===== config.mk =====
export PLATFORM = asap7
export DESIGN_NAME = fp_writeback_rf
export DESIGN_NICKNAME = d
export VERILOG_FILES = /design/src/rtl/fp_writeback_rf.sv
export SDC_FILE = /design/constraint.sdc
export NUM_CORES = 2
export LEC_CHECK = 0
export BUFFER_PORTS_ARGS = -buffer_cell BUFx4_ASAP7_75t_R
export CAP_MARGIN = 20
export CORE_AREA = 2 2 49.5 49.7
export CORNER = TC
export CTS_CLUSTER_DIAMETER = 40
export DETAILED_ROUTE_END_ITERATION = 10
export DIE_AREA = 0 0 51.5 51.7
export SLEW_MARGIN = 20
export SYNTH_ARGS = -nofsm -noshare
export SYNTH_HDL_FRONTEND = slang
export SYNTH_SLANG_ARGS = --single-unit

===== constraint.sdc =====
# times in ps, capacitances in fF
create_clock -name clk -period 5060 [get_ports clk]
set_input_delay 1012 -clock clk [delete_from_list [all_inputs] [get_ports clk]]
set_output_delay 1012 -clock clk [all_outputs]
set_load 1 [all_outputs]

===== src/rtl/fp_writeback_rf.sv =====
// FP register file and writeback stage with a one-entry forwarded commit register.
// Define FP_CC8_EN for eight condition-code flags; otherwise a single flag is kept.
module fp_writeback_rf #(
  parameter int NUM_REGS = 32,
  parameter int DATA_W   = 32,
  parameter logic [DATA_W-1:0] RESET_VAL = '0
) (
  input  logic              clk,
  input  logic              rst,
  input  logic [4:0]        rd_addr1,
  input  logic [4:0]        rd_addr2,
  output logic [DATA_W-1:0] rd_data1,
  output logic [DATA_W-1:0] rd_data2,
  input  logic              wb_valid,
  input  logic [3:0]        wb_func,
  input  logic [4:0]        wb_dst,
  input  logic [DATA_W-1:0] wb_data,
  input  logic              wb_cc_in,
  input  logic [2:0]        wb_cc_idx,
  input  logic              stall,
  output logic              cc_flag,
  input  logic [2:0]        cc_sel,
  output logic              gpr_we,
  output logic [4:0]        gpr_waddr,
  output logic [DATA_W-1:0] gpr_wdata
);

  localparam int AW = (NUM_REGS > 1) ? $clog2(NUM_REGS) : 1;

  typedef enum logic [1:0] {
    CL_NONE,
    CL_RF,
    CL_CC,
    CL_GPR
  } cls_e;

  function automatic logic in_range(input logic [4:0] a);
    return 32'(a) < NUM_REGS;
  endfunction

  logic [DATA_W-1:0] regs [NUM_REGS];

  cls_e              cls;
  logic              p_valid;
  cls_e              p_cls;
  logic [4:0]        p_dst;
  logic [DATA_W-1:0] p_data;
  logic              p_cc;
  logic              commit;
  logic              hit1;
  logic              hit2;

  always_comb begin
    cls = CL_NONE;
    unique case (wb_func)
      4'b0000, 4'b0001,
      4'b1000, 4'b1001: cls = CL_RF;
      4'b0010, 4'b0011,
      4'b0100, 4'b0101,
      4'b0110:          cls = CL_CC;
      4'b0111:          cls = CL_GPR;
      default:          cls = CL_NONE;
    endcase
  end

  assign commit = p_valid && !stall;

  always_ff @(posedge clk or posedge rst) begin
    if (rst) begin
      p_valid <= 1'b0;
      p_cls   <= CL_NONE;
      p_dst   <= '0;
      p_data  <= '0;
      p_cc    <= 1'b0;
    end else if (!stall) begin
      p_valid <= wb_valid;
      p_cls   <= cls;
      p_dst   <= wb_dst;
      p_data  <= wb_data;
      p_cc    <= wb_cc_in;
    end
  end

  always_ff @(posedge clk or posedge rst) begin
    if (rst) begin
      for (int i = 0; i < NUM_REGS; i++)
        regs[i] <= RESET_VAL;
    end else if (commit && p_cls == CL_RF
                 && in_range(p_dst)) begin
      regs[p_dst[AW-1:0]] <= p_data;
    end
  end

  always_ff @(posedge clk or posedge rst) begin
    if (rst) begin
      gpr_we    <= 1'b0;
      gpr_waddr <= '0;
      gpr_wdata <= '0;
    end else if (commit && p_cls == CL_GPR) begin
      gpr_we    <= 1'b1;
      gpr_waddr <= p_dst;
      gpr_wdata <= p_data;
    end else begin
      gpr_we    <= 1'b0;
    end
  end

  // Only the youngest value can sit in pending, so it beats the array.
  assign hit1 = p_valid && p_cls == CL_RF
                && p_dst == rd_addr1;
  assign hit2 = p_valid && p_cls == CL_RF
                && p_dst == rd_addr2;

  assign rd_data1 = !in_range(rd_addr1) ? '0
                  : hit1 ? p_data
                  : regs[rd_addr1[AW-1:0]];
  assign rd_data2 = !in_range(rd_addr2) ? '0
                  : hit2 ? p_data
                  : regs[rd_addr2[AW-1:0]];

`ifdef FP_CC8_EN
  logic [7:0] cc;
  logic [2:0] p_idx;

  always_ff @(posedge clk or posedge rst) begin
    if (rst) begin
      p_idx <= '0;
      cc    <= '0;
    end else if (!stall) begin
      p_idx <= wb_cc_idx;
      if (p_valid && p_cls == CL_CC)
        cc[p_idx] <= p_cc;
    end
  end

  assign cc_flag = (p_valid && p_cls == CL_CC
                    && p_idx == cc_sel)
                 ? p_cc : cc[cc_sel];
`else
  logic cc;
  logic unused_cc;

  assign unused_cc = ^{cc_sel, wb_cc_idx};

  always_ff @(posedge clk or posedge rst) begin
    if (rst)
      cc <= 1'b0;
    else if (commit && p_cls == CL_CC)
      cc <= p_cc;
  end

  assign cc_flag = (p_valid && p_cls == CL_CC)
                 ? p_cc : cc;
`endif

endmodule


## Yosys cells after proc, flatten, opt, wreduce, memory -nomap -nowiden

Memory sizes are Yosys's and may differ from the RTL's. A register that Yosys moved wholly into a read port is not among the register bits.
Index checks and enable logic that the tools add are counted.

| storage, ports and cells | value |
|---|---|
| latch bits | 0 |
| RAM bits | 0 |
| input bits | 62 |
| memories kept | 1 |
| memory bits (read-only) | 32 |
| bits in registers | 1102 |
| word-level logic and storage cells | 77 |
| output and inout bits | 103 |

Memory list:

| name | depth | width | read ports | clocked after memory_dff | wr ports | line | RTL |
|---|---|---|---|---|---|---|---|
| (no name shown) | 16 | 2 | 1 | 1 | 0 | 55 | `unique case (wb_func)` |

| operators by class | value |
|---|---|
| multiplexer cells | 13 |
| reduce and logical (&&, ||, !) cells | 11 |
| shift-type cells | 0 |
| divide/modulo/power cells | 0 |
| $add $sub $neg | 0 |
| bitwise gates (word level) | 3 |
| multiply operators | 0 |
| equality and inequality tests | 5 |
| order comparisons | 4 |

Operators by type and width:

| operator | count |
|---|---|
| $bwmux W1024 | 1 |
| $bmux W32 S5 | 2 |
| $mux W32 | 7 |
| $demux W32 S5 | 1 |
| $ge A6 B6 Y1 const B | 3 |
| $not A5 Y6 | 3 |
| $eq A5 B5 Y1 | 2 |
| $logic_and A1 B1 Y1 | 9 |
| $lt A6 B1 Y1 const B | 1 |
| $eq A2 B2 Y1 const B | 2 |
| $eq A2 B1 Y1 const B | 1 |
| $logic_not A1 Y1 | 2 |
| $mux W1 | 2 |

## Logic depth before layout (Yosys ltp)

| logic depth | value |
|---|---|
| depth after elaboration | 6 |
| gate-level depth with buffers | 9 |
| depth with buffers taken out | 6 |

## Worst setup path before layout

No wires, ideal clock.

| timing path | value |
|---|---|
| path kind | input-to-output |
| start | in rd_addr2[0] |
| end | out rd_data2[0] |
| path buffers | 3 |
| stages on the path | 9 |
| path slack | 2824.3 ps |
| data required time | 4048.0 ps |
| arrival | 1223.7 ps |
| cells stage by stage | BUFx6f > BUFx12f > BUFx4f > NAND2x1 > OA211x2 > AO21x1 > OR4x1 > AND4x1 > AO21x2 |

| on the way | value |
|---|---|
| longest elaborated chain between the ends | 5 |
| elaborated cells between the ends (all ways) | 7 |
| those cells by class | 1 x eq/ne; 4 x mux; 1 x bitwise; 1 x reduce/logical |

Ends and longest elaborated chain:

| element | line | RTL |
|---|---|---|
| start, declared | 11 | `input logic [4:0] rd_addr2,` |
| $not A5 Y6 (implied by the code) | 119 | `: regs[rd_addr2[AW-1:0]];` |
| $bmux W32 S5 | 119 |  |
| $mux W32 (implied by the code) (2 in a row) | 119 |  |
| $mux W32 * | 118 | `: hit2 ? p_data` |
| end, declared | 13 | `output logic [DATA_W-1:0] rd_data2,` |

Every way passes the cells marked *; elsewhere a longest branch is shown, timed or not. The select of a mux whose other input is x is not followed.

## Final worst setup path

| timing path | value |
|---|---|
| start | in rd_addr1[0] |
| end | out rd_data1[16] |

| on the way | value |
|---|---|
| longest elaborated chain between the ends | 5 |
| elaborated cells between the ends (all ways) | 7 |
| those cells by class | 1 x eq/ne; 4 x mux; 1 x bitwise; 1 x reduce/logical |

Ends and longest elaborated chain:

| element | line | RTL |
|---|---|---|
| start, declared | 10 | `input logic [4:0] rd_addr1,` |
| $not A5 Y6 (implied by the code) | 116 | `: regs[rd_addr1[AW-1:0]];` |
| $bmux W32 S5 | 116 |  |
| $mux W32 (implied by the code) (2 in a row) | 116 |  |
| $mux W32 * | 115 | `: hit1 ? p_data` |
| end, declared | 12 | `output logic [DATA_W-1:0] rd_data1,` |

Marks and branches as above.

==> reports/qor.txt <==
outcome - finished clean
Distinct cells, synth - 32
Leak - 880.9 nW
Syn Inst Count - 7531
Vias/cell - 9.162
Die Area - 0.002663 mm^2
CP peak stage delay - 113 ps
CTS tree - built
Area Overhead vs Synth - 7.063%
first-pass GRT wire length - 45.57 mm
VDD IR max - 0.4607 mV
layout cell share with drive strength beyond 1 - 0.2269
period utilization - 0.5418
IO buf count - 158
Post-Synthesis Cell Area - 0.001009 mm^2
number of global-route vias before repair - 65250
Site Rows - 176
Worst EP arrival - 1730 ps
Hold Path Class - reg2reg
depth of the CTS H-tree - 3
clock sinks - 1104
Initial Util - 0.4479
Final setup viols - 0
GRT Resource Usage Total - 0.1435
register area share after synthesis - 0.4147
switching part of the total - 0.2992
Top Family by Delay on Critical Path - buffers and inverters
die height - 51.70 um
Worst-Skew Late Latency - 98 ps
Setup TNS - 0 ps
CTS clk-pin slew, worst paths - 18 ps
Max Clk Rate - 364.8 MHz
Clock Skew - 10.01 ps
footprint of the multi-input gates - 500.1 um^2
Clock power frac - 0.390
gpl congestion - 0.5833
Worst Path Max Fanout - 108
Net Sw Power - 0.1917 mW
Routed WL - 33.14 mm
hold buffers post-CTS - 0
Slew HR - 0.04558
ys flop type - DFFASRHQNx1
DRC - 0
Critical Path RT - 4048 ps
most used cell, CP - BUFx6f
Final Max Tran Viols - 0
type of origin of the critical path - primary input
CP endpoint kind - output port
Gate power share - 0.206
width of the chip - 51.50 um
Post-CTS Setup Bufs - 0
maxcap violations - 0
IO Pins - 165
DR iter-0 viols - 2801
clock root cell - BUFx16f
syn_area_per_cell - 0.1340 um^2
routed length per placed instance - 3.797 um
grt total ovfl - 0
crit path cell chain - BUFx12, BUFx6f, BUFx3, BUFx6f, NAND2x1, OA211x2, AO21x1, OR4x1, AND4x1, AO21x2, BUFx4
Final ANT Viol Nets - 0
Crit path buffers/inverters - 5
Flop pwr share - 0.405
post-CTS sizing - 0
Slowest-stage cell, CP - BUFx3
Yosys warnings - 1
largest net degree at the start of global routing - 149
pwr dens - 593.0 mW/mm^2
RSZ-0062 raised after global routing - no
fin nets - 8302
Detailed Place HPWL - 18.46 mm
FFs w/ async S/R, synth - 1.000
Num CTS Buffers - 67
CTS Buffer Depth - 3
post-synthesis register bit count - 1104
commonest non-fill, non-tap cells in the layout - NAND2x1 (1122), DFFASRHQNx1 (1104), TIEHIx1 (1104), AOI21x1 (784), OA211x2 (755)
worst hold slack - 57.09 ps
Hold Vio Cnt, Final - 0
Filler cells - 11570
cell-internal power - 0.4481 mW
Detailed Routing Iterations Pass 1 - 5
Period minus WS final - 2742 ps
Crit Path Category - in2out
Core ar. - 0.002253 mm^2
measured slew at the worst slew-check pin - 305.4 ps
leading cell type in the layout, fill and taps excluded - NAND2x1
Storage cell area - 418.5 um^2
DR vias - 79950
R2R Setup Slk - 4467 ps
# diodes - 0
## flip-flops by register name (all words and copies together), names as in the netlist
signal     flops
p_cls          2
cc             1
p_dst          5
p_cc           1
p_data        32
regs        1024
p_valid        1
gpr_wdata     32
gpr_we         1
gpr_waddr      5
## layout make-up
class                           count  share of cell area
Sequential cell                  1104              0.3874
Timing Repair Buffer              340             0.03730
Clock buffer                      103             0.03153
Inverter                          566             0.02297
Tie cell                         1104             0.04470
Clock inverter                     12            0.001269
Tap cell                          441             0.01190
Multi-Input combinational cell   5057              0.4629
## per-layer routing
layer	global-route usage	wire [um]	part of all wire
M2	0.3315	11090	0.33
M4	0.03814	4678	0.14
M5	0.02120	705	0.021
M7	0.001221	34	0.0010
M3	0.3055	16600	0.50
M6	0.0007752	23	0.00069
## path summary, 6_finish.rpt
| kind | startpoint | to | cells past startpoint |
|---|---|---|---|
| worst min register to register | regs[754] | regs[754] | 1 |
| worst max register to register | p_dst[2] | regs[808] | 5 |
| max in group asynchronous | rst | regs[123] | 6 |
| min in group asynchronous | rst | regs[35] | 2 |
| worst max-delay path | rd_addr1[0] | rd_data1[16] | 11 |
| worst min-delay path | regs[754] | regs[754] | 1 |
## cell usage after synthesis, types with 65 or more instances
| library cell | n | area share |
|---|---|---|
| AOI21x1 | 784 | 0.091 |
| NAND2x1 | 1122 | 0.097 |
| AND3x1 | 583 | 0.051 |
| NOR2x1 | 307 | 0.027 |
| OA211x2 | 755 | 0.087 |
| BUFx3 | 117 | 0.010 |
| BUFx2 | 615 | 0.044 |
| INVx1 | 566 | 0.025 |
| AND2x2 | 220 | 0.019 |
| AND4x1 | 65 | 0.0066 |
| AO21x1 | 484 | 0.042 |
| DFFASRHQNx1 | 1104 | 0.41 |
| OR4x1 | 247 | 0.025 |
| OA21x2 | 352 | 0.036 |
## cells by family after synthesis
group / count (synthesis) / synth area share
buf+inv: 1369 / 0.08957
other cells: 1 / 0.00004335
simple gates: 2598 / 0.2306
xor+xnor: 6 / 0.0009681
flops: 1104 / 0.4147
compound gates: 2453 / 0.2641
## metrics by stage
step	worst slack, ps	total power [mW]	instance area, um^2	utilization	cells
after floorplan	943.8	0.3847	1057	-	8634
after global placement	2397	0.3921	1038	0.4605	8589
after detailed placement	2403	0.3933	1038	0.4609	8593
after CTS	2404	0.6372	1074	0.4766	8708
after global routing	2340	0.6538	1080	0.4795	8727
final	2318	0.6406	1080	0.4795	8727
## power groups by stage
stage | Sequential [mW] | Combinational, mW | Clock [mW]
after floorplan | 0.279 | 0.105 | 0
after global placement | 0.264 | 0.128 | 0
after detailed placement | 0.265 | 0.129 | 0
after CTS | 0.260 | 0.129 | 0.249
after global routing | 0.260 | 0.137 | 0.257
final | 0.259 | 0.132 | 0.250
No activity file was read; power rests on OpenSTA's default activity.
